===== src/rtl/sw_ctrl_pkg.sv =====
// sw_ctrl_pkg: state encodings and set-field codes shared by the stopwatch/watch controller
package sw_ctrl_pkg;
   localparam logic [1:0] SW_STOP    = 2'd0;
   localparam logic [1:0] SW_RUN     = 2'd1;
   localparam logic [1:0] SW_CLEAR   = 2'd2;
   localparam logic [1:0] W_NORMAL   = 2'd0;
   localparam logic [1:0] W_SET_HOUR = 2'd1;
   localparam logic [1:0] W_SET_MIN  = 2'd2;
   localparam logic [1:0] W_SET_SEC  = 2'd3;
   localparam logic [1:0] FIELD_NONE = 2'd0;
   localparam logic [1:0] FIELD_HOUR = 2'd1;
   localparam logic [1:0] FIELD_MIN  = 2'd2;
   localparam logic [1:0] FIELD_SEC  = 2'd3;
   function automatic logic [1:0] field_of(input logic [1:0] w);
      return w == W_SET_HOUR ? FIELD_HOUR :
             w == W_SET_MIN  ? FIELD_MIN  :
             w == W_SET_SEC  ? FIELD_SEC  : FIELD_NONE;
   endfunction
   function automatic logic [1:0] w_after_r(input logic [1:0] w);
      return w == W_NORMAL   ? W_SET_HOUR :
             w == W_SET_HOUR ? W_SET_MIN  :
             w == W_SET_MIN  ? W_SET_SEC  : W_NORMAL;
   endfunction
endpackage


===== src/rtl/set_timeout_cnt.sv =====
// set_timeout_cnt: saturating idle counter that flags when set mode has been idle too long
// Ports: clk, rst (async active-low), clear (zero the count), enable (count this cycle),
//        expired (count has reached TIMEOUT_CYC-1)
module set_timeout_cnt #(
   parameter int TIMEOUT_CYC = 500_000_000,
   parameter int TW          = $clog2(TIMEOUT_CYC)
) (
   input  logic clk,
   input  logic rst,
   input  logic clear,
   input  logic enable,
   output logic expired
);
   logic [TW-1:0] cnt;
   assign expired = (cnt == TW'(TIMEOUT_CYC - 1));
   // Saturates at the terminal value so it can never wrap back to zero
   always_ff @(posedge clk or negedge rst)
      if (!rst) cnt <= '0;
      else if (clear) cnt <= '0;
      else if (enable && !expired) cnt <= cnt + 1'b1;
endmodule


===== src/rtl/sw_watch_ctrl.sv =====
// sw_watch_ctrl: button-driven control of a stopwatch and a settable watch
// Ports: clk, rst (async active-low); i_btn_l/r/d one-cycle button pulses (MODE, RUN/SET, CLEAR/INC);
//        o_disp_sel (1 = watch shown), o_sw_run, o_sw_clear pulse, o_set_field, o_inc pulse, o_watch_hold
module sw_watch_ctrl
   import sw_ctrl_pkg::*;
#(
   parameter int TIMEOUT_CYC = 500_000_000,
   parameter int TW          = $clog2(TIMEOUT_CYC)
) (
   input  logic       clk,
   input  logic       rst,
   input  logic       i_btn_l,
   input  logic       i_btn_r,
   input  logic       i_btn_d,
   output logic       o_disp_sel,
   output logic       o_sw_run,
   output logic       o_sw_clear,
   output logic [1:0] o_set_field,
   output logic       o_inc,
   output logic       o_watch_hold
);
   logic [1:0] sw_st, sw_nxt, w_st, w_nxt;
   logic       acc_r, acc_d, sw_r, sw_d, w_r, w_d, inc_nxt, expired, tmr_clear;
   always_comb begin
      // Fixed priority l > r > d: losers are simply dropped
      acc_r = i_btn_r & ~i_btn_l;
      acc_d = i_btn_d & ~i_btn_l & ~i_btn_r;
      // r/d only reach the FSM whose function is on the display
      sw_r = acc_r & ~o_disp_sel;
      sw_d = acc_d & ~o_disp_sel;
      w_r  = acc_r & o_disp_sel;
      w_d  = acc_d & o_disp_sel;
      sw_nxt = sw_st == SW_CLEAR ? SW_STOP :
               sw_st == SW_RUN   ? (sw_r ? SW_STOP : SW_RUN) :
               sw_r ? SW_RUN : sw_d ? SW_CLEAR : SW_STOP;
      // A d pulse in the expiry cycle keeps the set state alive; timeout only wins when idle
      w_nxt = i_btn_l ? W_NORMAL :
              w_r ? w_after_r(w_st) :
              (expired && w_st != W_NORMAL && !w_d) ? W_NORMAL : w_st;
      inc_nxt   = w_d && (w_st != W_NORMAL);
      tmr_clear = (w_nxt == W_NORMAL) | w_r | w_d;
   end
   set_timeout_cnt #(.TIMEOUT_CYC(TIMEOUT_CYC), .TW(TW)) u_tmr (
      .clk    (clk),
      .rst    (rst),
      .clear  (tmr_clear),
      .enable (w_st != W_NORMAL),
      .expired(expired)
   );
   // Outputs are registered from next-state so they line up with the state change
   always_ff @(posedge clk or negedge rst)
      if (!rst) begin
         sw_st        <= SW_STOP;
         w_st         <= W_NORMAL;
         o_disp_sel   <= 1'b0;
         o_sw_run     <= 1'b0;
         o_sw_clear   <= 1'b0;
         o_set_field  <= FIELD_NONE;
         o_inc        <= 1'b0;
         o_watch_hold <= 1'b0;
      end else begin
         sw_st        <= sw_nxt;
         w_st         <= w_nxt;
         o_disp_sel   <= o_disp_sel ^ i_btn_l;
         o_sw_run     <= (sw_nxt == SW_RUN);
         o_sw_clear   <= (sw_nxt == SW_CLEAR);
         o_set_field  <= field_of(w_nxt);
         o_inc        <= inc_nxt;
         o_watch_hold <= (w_nxt != W_NORMAL);
      end
endmodule


===== config.mk =====
export PLATFORM = asap7
export DESIGN_NAME = sw_watch_ctrl
export DESIGN_NICKNAME = d
export VERILOG_FILES = /design/src/rtl/sw_ctrl_pkg.sv /design/src/rtl/set_timeout_cnt.sv /design/src/rtl/sw_watch_ctrl.sv
export SDC_FILE = /design/constraint.sdc
export NUM_CORES = 1
export LEC_CHECK = 0
export BUFFER_PORTS_ARGS = -buffer_cell BUFx2_ASAP7_75t_R
export CAP_MARGIN = 40
export CORE_MARGIN = 0.5
export CORE_UTILIZATION = 32
export CORNER = BC
export CTS_BUF_LIST = BUFx8_ASAP7_75t_R
export DETAILED_ROUTE_END_ITERATION = 10
export GPL_ROUTABILITY_DRIVEN = 1
export REMOVE_ABC_BUFFERS = 1
export SLEW_MARGIN = 20
export SYNTH_ARGS = -nofsm -noshare
export SYNTH_HDL_FRONTEND = slang
export SYNTH_SLANG_ARGS = --single-unit

===== constraint.sdc =====
# times in ps, capacitances in fF
create_clock -name clk -period 370 [get_ports clk]
set_input_delay 74 -clock clk [delete_from_list [all_inputs] [get_ports clk]]
set_output_delay 74 -clock clk [all_outputs]
set_load 1 [all_outputs]

== Yosys cells after proc, flatten, opt, wreduce, memory -nomap -nowiden ==
Index checks and enable logic that the tools add are counted.
Storage, ports and cells
  flip-flop bits (word level): 40
  latch bits: 0
  RAM bits: 0
  memory bits (read-only): 0
  input port bits: 5
  word-level logic and storage cells: 60
  memories kept: 0
Cells by class
  add/subtract/negate cells: 1
  $mul: 0
  divide/modulo/power cells: 0
  magnitude comparators: 0
  equal/unequal tests: 10
  shift operators: 0
  mux-type cells: 16
  bitwise operators: 13
  reductions and logical operators: 11
Operators with widths (number)
  $mux 29: 2
  $add 29x1->29 const B: 1
  $eq 29x29->1 const B: 1
  $mux 2: 13
  $eq 2x2->1 const B: 5
  $eq 2x1->1 const B: 4
  $and 1x1->1: 7
  $reduce_bool 2->1: 3
  $logic_and 1x1->1: 4
  $logic_not 2->1: 2
  $not 1->1: 3
  $logic_not 1->1: 2
  $or 1x1->1: 2
  $mux 1: 1
  $xor 1x1->1: 1

== Longest topological paths before layout ==
Gate-level depths: netlist of the first run.
  word-level depth: 13
  gate-level depth with buffers: 8

== Modules after synthesis ==
From an unflattened synthesis of the first run, not the netlist that was laid out.
Second synthesis, totals
  cells, all modules: 227
  area total of the unflattened synthesis: 33.213 sq um
Modules (own cells, without submodules)
  set_timeout_cnt: instances 1, cells an instance 183, area an instance 27.075 sq um
  sw_watch_ctrl: instances 1, cells an instance 44, area an instance 6.138 sq um

== Worst setup path before layout of the first run ==
OpenSTA, ideal clock, no wires.
  path type: reg2reg
  start: reg u_tmr.cnt[0]
  end: reg u_tmr.cnt[21]
  setup time: 14.5 ps
  arrival: 230.4 ps
  data required time: 355.5 ps
  setup slack: 125.1 ps
  stages on the path, launching flop included: 8
  clock period less this slack: 244.9 ps
  cell sequence: DFFASRHQNx1 > OR4x2 > OR3x2 > OR3x1 > BUFx6f > OR3x2 > XOR2x2 > AND2x4
Between the ends
  cells in the longest elaborated chain, start to end: 10
  elaborated cells between the ends (all ways): 15
Ends and longest elaborated chain
  start: declaration: line set_timeout_cnt.sv:14  | logic [TW-1:0] cnt;
  start signal: assignment: line set_timeout_cnt.sv:20  | else if (enable && !expired) cnt <= cnt + 1'b1;
  $eq 29x29->1: line set_timeout_cnt.sv:15  | assign expired = (cnt == TW'(TIMEOUT_CYC - 1));
  $logic_and 1x1->1 (2 in a row): line sw_watch_ctrl.sv:39  | (expired && w_st != W_NORMAL && !w_d) ? W_NORMAL : w_st;
  $mux 2: line sw_watch_ctrl.sv:39
  $mux 2: line sw_watch_ctrl.sv:38  | w_r ? w_after_r(w_st) :
  $mux 2: line sw_watch_ctrl.sv:37  | w_nxt = i_btn_l ? W_NORMAL :
  $logic_not 2->1: line sw_watch_ctrl.sv:41  | tmr_clear = (w_nxt == W_NORMAL) | w_r | w_d;
  $or 1x1->1 (2 in a row): line sw_watch_ctrl.sv:41
  $mux 29 or $reduce_bool 2->1 (tied branches)
Several ways; a longest one is shown, not always the timed one. The select of a mux whose other input is x is not followed.
A chain may end at the register's enable or synchronous reset.

== Worst setup path after layout of the first run ==
Same ends and word-level chain as after synthesis.

==> reports/qor.txt, run 1 <==
Fin. max-slew vios - 0
Die height - 10.16 um
Leak pwr - 13.72 nW
TritonCTS Sinks - 36
Final setup fails - 0
Layout area overhead - 18.32%
Crit share post-route - 72.35%
CTS H-tree lvls - 2
CORE AREA - 80.83 um2
Syn avg cell area - 0.1551 um2
DRC Markers - 0
Worst Skew - 1.741 ps
Longest Clk Path Bufs - 2
Reg2reg start - u_tmr.cnt[0]
Worst skew pair latency - 36 ps
CTS tree - built
Die ar. - 103.1 um2
Worst hold path class - flop to flop
Initial Util - 33.19%
Largest net degree at the start of global routing - 37
Type of the worst setup path - flop to flop
Global-route wire length before repair - 692 um
Slew @ Worst Pin - 119.4 ps
TNS Setup - 0 ps
FF-to-FF End - u_tmr.cnt[21]
WL/cell - 1.443 um
Worst-path clk slew - 12 ps
Synth Flop Type - DFFASRHQNx1
Yosys warns - 1
Leading cell types in the layout, fill and taps excluded - DFFASRHQNx1 (36), TIEHIx1 (36), AND3x1 (20)
CTS Root Buffer Type - BUFx8
Seq cells post-synth - 36
R2R Setup Slk - 102 ps
Hold Path Depth - 2
Grt ovf - 0
Power Density - 8951 nW/um2
DPL Wire Length - 287.4 um
Share of the synthesized area in the top cell type - 50.87%
Max VDD drop - 2.867 mV
Worst Hold Launch - u_tmr.cnt[3]
Synth Instances - 173
Port-buffer cells - 11
Crit-path max FO - 9
Post-synthesis sequential area ratio - 50.87%
Proportion of layout cells with a drive suffix above 1 - 25.56%
Required time worst endpoint - 392 ps
Post-CTS Setup Inserts - 0
Relative slew slack - 62.67%
Minimum clock period - 267.7 ps
Syn Std Cell Area - 26.83 um2
Number of global-route vias before repair - 1563
Post-layout util - 39.27%
Post-Route WL - 417 um
Vias per cell - 5.913
Status - complete, no violations
Die width - 10.16 um
Iteration-0 DRC count of the detailed router - 32
Num CTS Buffers - 5
Yosys cell types - 30
Synth top area cells - DFFASRHQNx1 (51%), AND3x1 (6.5%), NAND2x1 (4.2%)
Worst setup EP type - flop
Endpoint, Worst Hold - u_tmr.cnt[3]
Max Fclk - 3736 MHz
Drt pass-1 iters - 2
Ys async rst share - 100.0%
Hold Buf Count CTS - 0
I/O pin count - 12
RSZ-0062 raised after global routing - no
MaxCap Viol Count - 0
Top cell type by total area after synthesis - DFFASRHQNx1
Final nets - 227
R2r worst-path depth - 6
Post-CTS resize count - 0
Critical path arrival - 290 ps
Routed Antenna Nets - 0
Via count - 1709
Final Hold Viols - 0
Gr usage total - 5.244%
Num rows - 33
Antenna diode count - 0
Critical Path Start Type - flop
GPL Wtd Cong - 0.4987
state kept, by name, indices dropped and copies added (netlist names):
name / count
o_disp_sel: 1
o_inc: 1
o_set_field: 1
o_sw_clear: 1
o_watch_hold: 1
sw_st: 1
u_tmr.cnt: 29
w_st: 1
per-stage QoR:
stage	cell area (um2)	power, W	hold slack, ps	cells	worst slack (ps)
after CTS	31.74	0.0002869	48.21	289	103.9
after floorplan	27.88	0.0001526	46.09	203	105.2
after global routing	31.74	0.0002950	49.73	289	97.88
after global placement	30.69	0.0001711	47.85	281	96.10
after detailed placement	30.69	0.0001714	47.21	281	95.17
final	31.74	0.0002841	48.23	289	102.3
cells by family after synthesis:
family	share of synthesized area [%]
XOR/XNOR	6.033
AND/OR/NAND/NOR	30.87
AO/OA/AOI/OAI	7.500
buffers and inverters	4.565
flip-flops	50.87
other	0.1630
synthesized netlist by cell type (3+ instances only):
cell,n
DFFASRHQNx1,36
AO21x1,3
OR2x2,6
BUFx3,3
OA211x2,5
NOR2x1,5
NAND2x1,13
AND3x1,20
XOR2x2,7
OR4x1,6
OR3x1,7
OR3x2,3
AND2x2,9
INVx1,17
AND4x1,4
OAI21x1,9
layout make-up:
type                       count  area [um2]
fill                         415       49.09
sequential                    36       13.65
multi-input combinational    114       11.91
tap                           66       1.925
tie                           36       1.575
timing repair buffer          12      0.8894
clock buffer                   5      0.8748
inverter                      17      0.7436
clock inverter                 3      0.1750
worst max-delay path by stage:
stage	slack, ps	startpoint	to	cells after the start
floorplan	105	i_btn_l	u_tmr.cnt[14]	6
global placement	96	i_btn_l	u_tmr.cnt[4]	8
detailed placement	95	i_btn_l	u_tmr.cnt[4]	8
CTS	104	u_tmr.cnt[0]	u_tmr.cnt[21]	6
global route	98	u_tmr.cnt[0]	u_tmr.cnt[21]	6
finish	102	u_tmr.cnt[0]	u_tmr.cnt[21]	6
routing by layer:
layer  wire length [um]  track usage (%)
M2                  182            12.63
M3                  208            10.29
M4                   17            1.535
M5                    9            1.215
M6                    0                0
M7                    0                0
worst max-delay path: stages (launching register included):
cell,delay [ps]
DFFASRHQNx1,54
OR4x2,45
OR3x2,33
OR3x1,43
OR3x2,35
XOR2x2,27
AND2x4,14
report_power, final:
group          leakage [nW]  internal, W  total [W]  switching [W]
Clock                 0.859    0.0000640   0.000115      0.0000514
Sequential             3.63    0.0000976   0.000108      0.0000109
Combinational          9.23    0.0000278  0.0000603      0.0000325
Total                  13.7     0.000189   0.000284      0.0000948
(Power assumes the default switching activity.)
==> run 2: changes to the inputs <==
--- a/config.mk
+++ b/config.mk
@@ -5,6 +5,7 @@
 export SDC_FILE = /design/constraint.sdc
 export NUM_CORES = 1
 export LEC_CHECK = 0
+export ABC_AREA = 1
 export BUFFER_PORTS_ARGS = -buffer_cell BUFx2_ASAP7_75t_R
 export CAP_MARGIN = 40
 export CORE_MARGIN = 0.5
==> constraint.sdc (replaced) <==
# times in ps, capacitances in fF
create_clock -name clk -period 260 [get_ports clk]
set_input_delay 52 -clock clk [delete_from_list [all_inputs] [get_ports clk]]
set_output_delay 52 -clock clk [all_outputs]
set_load 1 [all_outputs]
==> reports/qor.txt, run 2 <==
Longest Clk Path Bufs - 2 (unchanged)
DPL Wire Length - 318.9 um (was 287.4 um)
Via count - 1811 (was 1709)
Max Fclk - 4217 MHz (was 3736 MHz)
Worst-path clk slew - 11 ps (was 12 ps)
CTS H-tree lvls - 2 (unchanged)
Crit-path max FO - 7 (was 9)
Worst path slowest cell - DFFASRHQNx1 (unchanged)
Share of the synthesized area in the top cell type - 43.17% (was 50.87%)
Gr usage total - 4.938% (was 5.244%)
Layout Cell Area excl Fill - 36.79 um2 (was 31.74 um2)
Post-CTS Setup Inserts - 0 (unchanged)
CTS Root Buffer Type - BUFx8 (unchanged)
GPL Wtd Cong - 0.5358 (was 0.4987)
Yosys warns - 1 (unchanged)
Worst hold path class - input port to flop (was flop to flop)
Post-synthesis sequential area ratio - 43.17% (was 50.87%)
CORE AREA - 96.05 um2 (was 80.83 um2)
Reg2reg start - u_tmr.cnt[0] (unchanged)
Final setup fails - 0 (unchanged)
Worst Hold Launch - i_btn_d (was u_tmr.cnt[3])
MaxCap Viol Count - 0 (unchanged)
Layout area overhead - 16.38% (was 18.32%)
Post-Route WL - 433 um (was 417 um)
Critical Path Start Type - flop (unchanged)
Synth Instances - 221 (was 173)
Syn Std Cell Area - 31.61 um2 (was 26.83 um2)
Worst setup margin - 22.85 ps (was 102.3 ps)
DRC Markers - 0 (unchanged)
Crit path max-delay family - simple AND/OR/NAND/NOR gates (unchanged)
Leak pwr - 16.29 nW (was 13.72 nW)
Post-place setup slack - 23.43 ps (was 95.17 ps)
Fin. max-slew vios - 0 (unchanged)
Die height - 10.94 um (was 10.16 um)
Ys async rst share - 100.0% (unchanged)
Top cell type by total area after synthesis - DFFASRHQNx1 (unchanged)
Iteration-0 DRC count of the detailed router - 25 (was 32)
Proportion of layout cells with a drive suffix above 1 - 23.53% (was 25.56%)
Post-layout util - 38.30% (was 39.27%)
Status - complete, no violations (unchanged)
Most frequent cell after synthesis - NOR2x1 (was DFFASRHQNx1)
WL/cell - 1.259 um (was 1.443 um)
Vias per cell - 5.265 (was 5.913)
Relative slew slack - 62.84% (was 62.67%)
Worst setup EP type - flop (unchanged)
Worst path max stage delay - 52 ps (was 54 ps)
Largest register FFs - 29 (unchanged)
Post-synth top cells - NOR2x1 (42), DFFASRHQNx1 (36), INVx1 (32), NAND2x1 (21) (was DFFASRHQNx1 (36), AND3x1 (20), INVx1 (17), NAND2x1 (13))
Synth Flop Type - DFFASRHQNx1 (unchanged)
Routed Antenna Nets - 0 (unchanged)
Port-buffer cells - 11 (unchanged)
Type of the worst setup path - flop to flop (unchanged)
Worst Skew - 1.636 ps (was 1.741 ps)
Seq cells post-synth - 36 (unchanged)
Antenna diode count - 0 (unchanged)
Minimum clock period - 237.2 ps (was 267.7 ps)
Drt pass-1 iters - 3 (was 2)
Syn avg cell area - 0.1430 um2 (was 0.1551 um2)
Post-Place Cell Area - 35.62 um2 (was 30.69 um2)
WP buf/inv - 1 (was 0)
Final nets - 276 (was 227)
Max VDD drop - 5.352 mV (was 2.867 mV)
TritonCTS Sinks - 36 (unchanged)
Layout filler cell count - 493 (was 415)
Grt ovf - 0 (unchanged)
Final Hold Viols - 0 (unchanged)
Global-route wire length before repair - 770 um (was 692 um)
Hold Path Depth - 2 (unchanged)
Worst skew pair latency - 36 ps (about the same)
Post-CTS resize count - 0 (unchanged)
Critical path arrival - 260 ps (was 290 ps)
Commonest non-fill, non-tap cell in the layout - NOR2x1
Die ar. - 119.6 um2 (was 103.1 um2)
Hold Buf Count CTS - 0 (unchanged)
TNS Setup - 0 ps (unchanged)
Required time worst endpoint - 283 ps (was 392 ps)
Die width - 10.94 um (was 10.16 um)
Endpoint, Worst Hold - o_sw_clear (was u_tmr.cnt[3])
Largest Register - u_tmr.cnt (unchanged)
Power Density - 12230 nW/um2 (was 8951 nW/um2)
Slew @ Worst Pin - 118.9 ps (was 119.4 ps)
Initial Util - 32.91% (was 33.19%)
R2R Setup Slk - 23 ps (was 102 ps)
Leading cell types in the layout, fill and taps excluded - NOR2x1 (42), DFFASRHQNx1 (36), TIEHIx1 (36) (was DFFASRHQNx1 (36), TIEHIx1 (36), AND3x1 (20))
Num CTS Buffers - 5 (unchanged)
I/O pin count - 12 (unchanged)
Largest net degree at the start of global routing - 37 (unchanged)
Number of global-route vias before repair - 1745 (was 1563)
Yosys cell types - 26 (was 30)
Crit share post-route - 91.21% (was 72.35%)
CTS tree - built (unchanged)
FF-to-FF End - u_tmr.cnt[25] (was u_tmr.cnt[21])
Synth top area cells - DFFASRHQNx1 (43%), NOR2x1 (12%), XOR2x2 (7.1%) (was DFFASRHQNx1 (51%), AND3x1 (6.5%), NAND2x1 (4.2%))
Num rows - 36 (was 33)
R2r worst-path depth - 10 (was 6)
RSZ-0062 raised after global routing - no (unchanged)
Crit-path cells - NOR2x2 > NAND2x2 > NOR2x2 > NAND2x1 > NOR2x1 > NAND2x1 > INVx1 > NAND2x1 > XOR2x2 > NOR2x2 (was OR4x2 > OR3x2 > OR3x1 > OR3x2 > XOR2x2 > AND2x4)
==> run 2: changes by cell type in the layout (fill, tap and decap cells not counted), sizes merged, moves of 4 or more <==
| cell | previous run | this run |
|---|---|---|
| NOR2 | 5 | 54 |
| XOR2 | 7 | 14 |
| OR3 | 12 | 4 |
| XNOR2 | 3 | 7 |
| NAND2 | 13 | 22 |
| AND3 | 20 | 14 |
| INV | 20 | 34 |
| AND2 | 10 | 6 |
| OA211 | 5 | 0 |
==> run 2: metal layers <==
metal / part of all wire, % / routed length [um] / global-route usage [%]
M2: 43 / 187 / 11.63
M3: 49 / 211 / 9.524
M4: 6.0 / 26 / 1.666
M5: 1.6 / 7 / 1.379
M6: 0 / 0 / 0
M7: 0 / 0 / 0
==> run 2: stage by stage <==
step           cells  hold slack, ps   power, W
4_1_cts          344           26.45  0.0004541
3_3_place_gp     336           54.04  0.0002717
6_report         344           27.18  0.0004497
5_1_grt          344           26.22  0.0004656
3_5_place_dp     336           54.51  0.0002725
2_1_floorplan    252           35.10  0.0002416
==> run 2: cell families after synthesis <==
group                     Yosys count  synth area share, %
DFF                                36                43.17
AOI/OAI and AO/OA                  14                4.843
other                               1               0.1384
and+or+nand+nor                   113                34.96
buffers and inverters              36                6.227
xor gates and xnor gates           21                10.65
==> run 2: final cells by class <==
class	count	area, um2	area share, %
clock buffer	6	1.050	2.854
clock inverter	2	0.1166	0.3171
inverter	32	1.400	3.805
multi-input combinational	148	15.95	43.36
sequential	36	13.65	37.10
tap	72	2.100	5.707
tie	36	1.575	4.281
timing repair buffer	12	0.9477	2.576
==> run 2: worst max path at each step <==
stage / start / to / slack (ps) / depth (start not counted)
after global routing: u_tmr.cnt[0] / u_tmr.cnt[25] / 13 / 10
after detailed placement: u_tmr.cnt[0] / u_tmr.cnt[25] / 23 / 10
final: u_tmr.cnt[0] / u_tmr.cnt[25] / 23 / 10
after floorplan: u_tmr.cnt[0] / u_tmr.cnt[0] / -14 / 8
after global placement: u_tmr.cnt[0] / u_tmr.cnt[25] / 27 / 10
after CTS: u_tmr.cnt[0] / u_tmr.cnt[25] / 23 / 10
==> run 2: worst reg2reg max path, stage by stage (launching register included) <==
cell and delay [ps]:
DFFASRHQNx1 52, NOR2x2 16, NAND2x2 19, NOR2x2 22
NAND2x1 22, NOR2x1 20, NAND2x1 20, INVx1 10
NAND2x1 12, XOR2x2 24, NOR2x2 7
==> run 2: report_power, final <==
group	leakage (nW)	internal (W)	total [W]	switching (W)
clock network	0.978	0.000107	0.000181	0.0000746
registers	3.63	0.000142	0.000157	0.0000146
logic	11.7	0.0000391	0.000112	0.0000725
==> run 3: changes to the inputs <==
--- a/config.mk
+++ b/config.mk
@@ -8,6 +8,7 @@
 export ABC_AREA = 1
 export BUFFER_PORTS_ARGS = -buffer_cell BUFx2_ASAP7_75t_R
 export CAP_MARGIN = 40
+export CORE_ASPECT_RATIO = 1.2
 export CORE_MARGIN = 0.5
 export CORE_UTILIZATION = 32
 export CORNER = BC
@@ -18,4 +19,7 @@
 export SLEW_MARGIN = 20
 export SYNTH_ARGS = -nofsm -noshare
 export SYNTH_HDL_FRONTEND = slang
+export SYNTH_HIERARCHICAL = 1
+export SYNTH_MINIMUM_KEEP_SIZE = 0
 export SYNTH_SLANG_ARGS = --single-unit
+export TNS_END_PERCENT = 1
==> reports/qor.txt, run 3 <==
Status - complete, no violations (unchanged)
Final nets - 393 (was 276)
CTS tree - built (unchanged)
Minimum clock period - 248.2 ps (was 237.2 ps)
Iteration-0 DRC count of the detailed router - 36 (was 25)
Proportion of layout cells with a drive suffix above 1 - 29.38% (was 23.53%)
Worst skew pair latency - 36 ps (about the same)
Final Hold Viols - 0 (unchanged)
Largest regs - u_tmr/cnt: 29 flops, o_set_field: 2 flops
Reg2reg start - u_tmr/cnt[18] (was u_tmr.cnt[0])
Syn avg cell area - 0.1289 um2 (was 0.1430 um2)
Post-synthesis sequential area ratio - 34.60% (was 43.17%)
Switch Pwr - 0.0002667 W (was 0.0001617 W)
WL/cell - 1.422 um (was 1.259 um)
Hold Buf Count CTS - 0 (unchanged)
Post-place setup slack - 7.233 ps (was 23.43 ps)
I/O pin count - 12 (unchanged)
Most frequent cell after synthesis - NOR2x1 (unchanged)
Post-synth top cells - NOR2x1 (62), NAND2x1 (48), DFFASRHQNx1 (36), OAI21x1 (36), INVx1 (28) (was NOR2x1 (42), DFFASRHQNx1 (36), INVx1 (32), NAND2x1 (21))
DRC Markers - 0 (unchanged)
Worst path max stage delay - 45 ps (was 52 ps)
Synth Instances - 306 (was 221)
P_int - 0.0003214 W (was 0.0002880 W)
Layout area overhead - 21.81% (was 16.38%)
Fin. max-slew vios - 0 (unchanged)
Worst-path clk slew - 12 ps (was 11 ps)
Crit-path max FO - 15 (was 7)
Initial Util - 33.05% (was 32.91%)
Largest net degree at the start of global routing - 37 (unchanged)
Worst setup EP type - flop (unchanged)
Post-layout util - 40.26% (was 38.30%)
Worst setup margin - 11.76 ps (was 22.85 ps)
Share of the synthesized area in the top cell type - 34.60% (was 43.17%)
Largest Register - u_tmr/cnt (was u_tmr.cnt)
Drt pass-1 iters - 2 (was 3)
Crit path max-delay family - simple AND/OR/NAND/NOR gates (unchanged)
Relative slew slack - 55.94% (was 62.84%)
Max VDD drop - 5.824 mV (was 5.352 mV)
Global-route wire length before repair - 1149 um (was 770 um)
Critical Path Start Type - flop (unchanged)
Post-Route WL - 677 um (was 433 um)
DR WL M3 - 361 um (was 211 um)
Number of global-route vias before repair - 2553 (was 1745)
Tot Pwr - 0.0005881 W (was 0.0004497 W)
Port-buffer cells - 11 (unchanged)
Syn Std Cell Area - 39.44 um2 (was 31.61 um2)
Antenna diode count - 0 (unchanged)
Vias per cell - 5.586 (was 5.265)
Num CTS Buffers - 5 (unchanged)
Slew @ Worst Pin - 141.0 ps (was 118.9 ps)
Leading cell types in the layout, fill and taps excluded - NOR2x1 (62), NAND2x1 (48), OAI21x1 (36), DFFASRHQNx1 (36), TIEHIx1 (36) (was NOR2x1 (42), DFFASRHQNx1 (36), TIEHIx1 (36))
Num rows - 44 (was 36)
Power Density - 12240 nW/um2 (was 12230 nW/um2)
Synth Flop Type - DFFASRHQNx1 (unchanged)
Gr usage total - 6.108% (was 4.938%)
FF+latch area - 13.65 um2 (unchanged)
Crit share post-route - 95.48% (was 91.21%)
Leak pwr - 25.71 nW (was 16.29 nW)
Final setup fails - 0 (unchanged)
Via count - 2659 (was 1811)
Crit path launch - u_tmr/cnt[18] (was u_tmr.cnt[0])
Layout filler cell count - 623 (was 493)
Yosys warns - 33 (was 1)
CTS H-tree lvls - 2 (unchanged)
Worst Skew - 2.147 ps (was 1.636 ps)
Largest register FFs - 29 (unchanged)
Max Fclk - 4028 MHz (was 4217 MHz)
Crit-path cells - NOR2x1 > NAND2x1 > NOR2x1 > NAND2x1 > NOR2x1 > NAND2x1 > OAI21x1 > AOI21x1 > OAI21x1 > INVx2 > BUFx6f > AND2x2 > OAI21x1 (was NOR2x2 > NAND2x2 > NOR2x2 > NAND2x1 > NOR2x1 > NAND2x1 > INVx1 > NAND2x1 > XOR2x2 > NOR2x2)
CTS Root Buffer Type - BUFx8 (unchanged)
Commonest non-fill, non-tap cell in the layout - NOR2x1 (unchanged)
Gate power share - 45.8% (was 24.8%)
M2 WL - 264 um (was 187 um)
Synth top area cells - DFFASRHQNx1 (35%), NOR2x1 (14%), NAND2x1 (11%) (was DFFASRHQNx1 (43%), NOR2x1 (12%), XOR2x2 (7.1%))
DPL Wire Length - 532 um (was 318.9 um)
Longest Clk Path Bufs - 2 (unchanged)
Non-filler cells, final - 476 (was 344)
Top cell type by total area after synthesis - DFFASRHQNx1 (unchanged)
Grt ovf - 0 (unchanged)
Worst path slowest cell - DFFASRHQNx1 (unchanged)
TNS Setup - 0 ps (unchanged)
Worst hold path class - input port to flop (unchanged)
RSZ-0062 raised after global routing - yes (was no)
Die height - 13.16 um (was 10.94 um)
Routed Antenna Nets - 0 (unchanged)
Sequential share of power - 27.1% (was 34.9%)
Worst Hold Launch - i_btn_d (unchanged)
GPL Wtd Cong - 0.5624 (was 0.5358)
Placed Cells - 466 (was 336)
Critical path arrival - 270 ps (was 260 ps)
Type of the worst setup path - flop to flop (unchanged)
Die width - 11.13 um (was 10.94 um)
Seq cells post-synth - 36 (unchanged)
WP buf/inv - 2 (was 1)
CORE AREA - 119.3 um2 (was 96.05 um2)
Clk network pwr share - 27.2% (was 40.3%)
Required time worst endpoint - 282 ps (was 283 ps)
Multi-input gate area - 23.14 um2 (was 15.95 um2)
M4 routed WL - 37 um (was 26 um)
Die ar. - 146.5 um2 (was 119.6 um2)
TritonCTS Sinks - 36 (unchanged)
Switching share of power - 45.35% (was 35.95%)
MaxCap Viol Count - 0 (unchanged)
Yosys cell types - 29 (was 26)
Ys async rst share - 100.0% (unchanged)
==> run 3: cells by family after synthesis <==
| logic type | count (synthesis) | share of synthesized area (%) |
|---|---|---|
| other | 2 | 0.2218 |
| AND/OR/NAND/NOR | 154 | 37.93 |
| XOR/XNOR | 4 | 1.627 |
| flip-flops | 36 | 34.60 |
| AO/OA/AOI/OAI | 67 | 19.11 |
| buffers and inverters | 43 | 6.506 |
==> run 3: cell type report <==
type | count | area share (%)
clock buffers | 5 | 1.821
clock inverters | 2 | 0.2124
inverters | 35 | 3.581
multi-input cells | 225 | 48.16
flip-flops and latches | 36 | 28.41
well taps | 88 | 5.341
tie cells | 36 | 3.278
repair buffers | 49 | 9.196
==> run 3: per-layer routing <==
metal  GRT usage [%]  part of all wire (%)  vias to the layer above
M1                 -                     -                     1085
M2             13.15                    39                     1478
M3             13.26                    53                       82
M4             1.277                   5.5                       14
M5             1.662                   2.1                        0
M6                 0                     0                        0
M7                 0                     0                        -
==> run 3: what timing repair did <==
item / 4_1_cts / 5_1_grt
endpoints found under the setup margin: 0 / 22
setup buffers: 0 / 3
gates resized for setup: 0 / 2
==> run 3: worst paths after layout <==
path	endpoint	depth (start not counted)	slack [ps]
worst min register to register	u_tmr/cnt[25]	2	50
worst max-delay path	u_tmr/cnt[15]	13	12
max in group asynchronous	o_set_field[0]	1	191
worst max register to register	u_tmr/cnt[15]	13	12
min in group asynchronous	u_tmr/cnt[1]	1	31
worst min-delay path	o_sw_clear	2	27
==> run 3: through the flow <==
stage,hold WS (ps),cell area (um2)
after floorplan,35.10,40.07
after global placement,42.66,46.73
after detailed placement,44.24,46.73
after CTS,27.55,47.71
after global routing,27.26,48.04
final,27.36,48.04
==> run 3: power groups by stage <==
stage               logic [W]  clock network, W  registers [W]
floorplan            0.000240                 0       0.000162
global placement     0.000266                 0       0.000162
detailed placement   0.000267                 0       0.000162
CTS                  0.000268          0.000164       0.000159
global route         0.000282          0.000171       0.000160
finish               0.000269          0.000160       0.000159
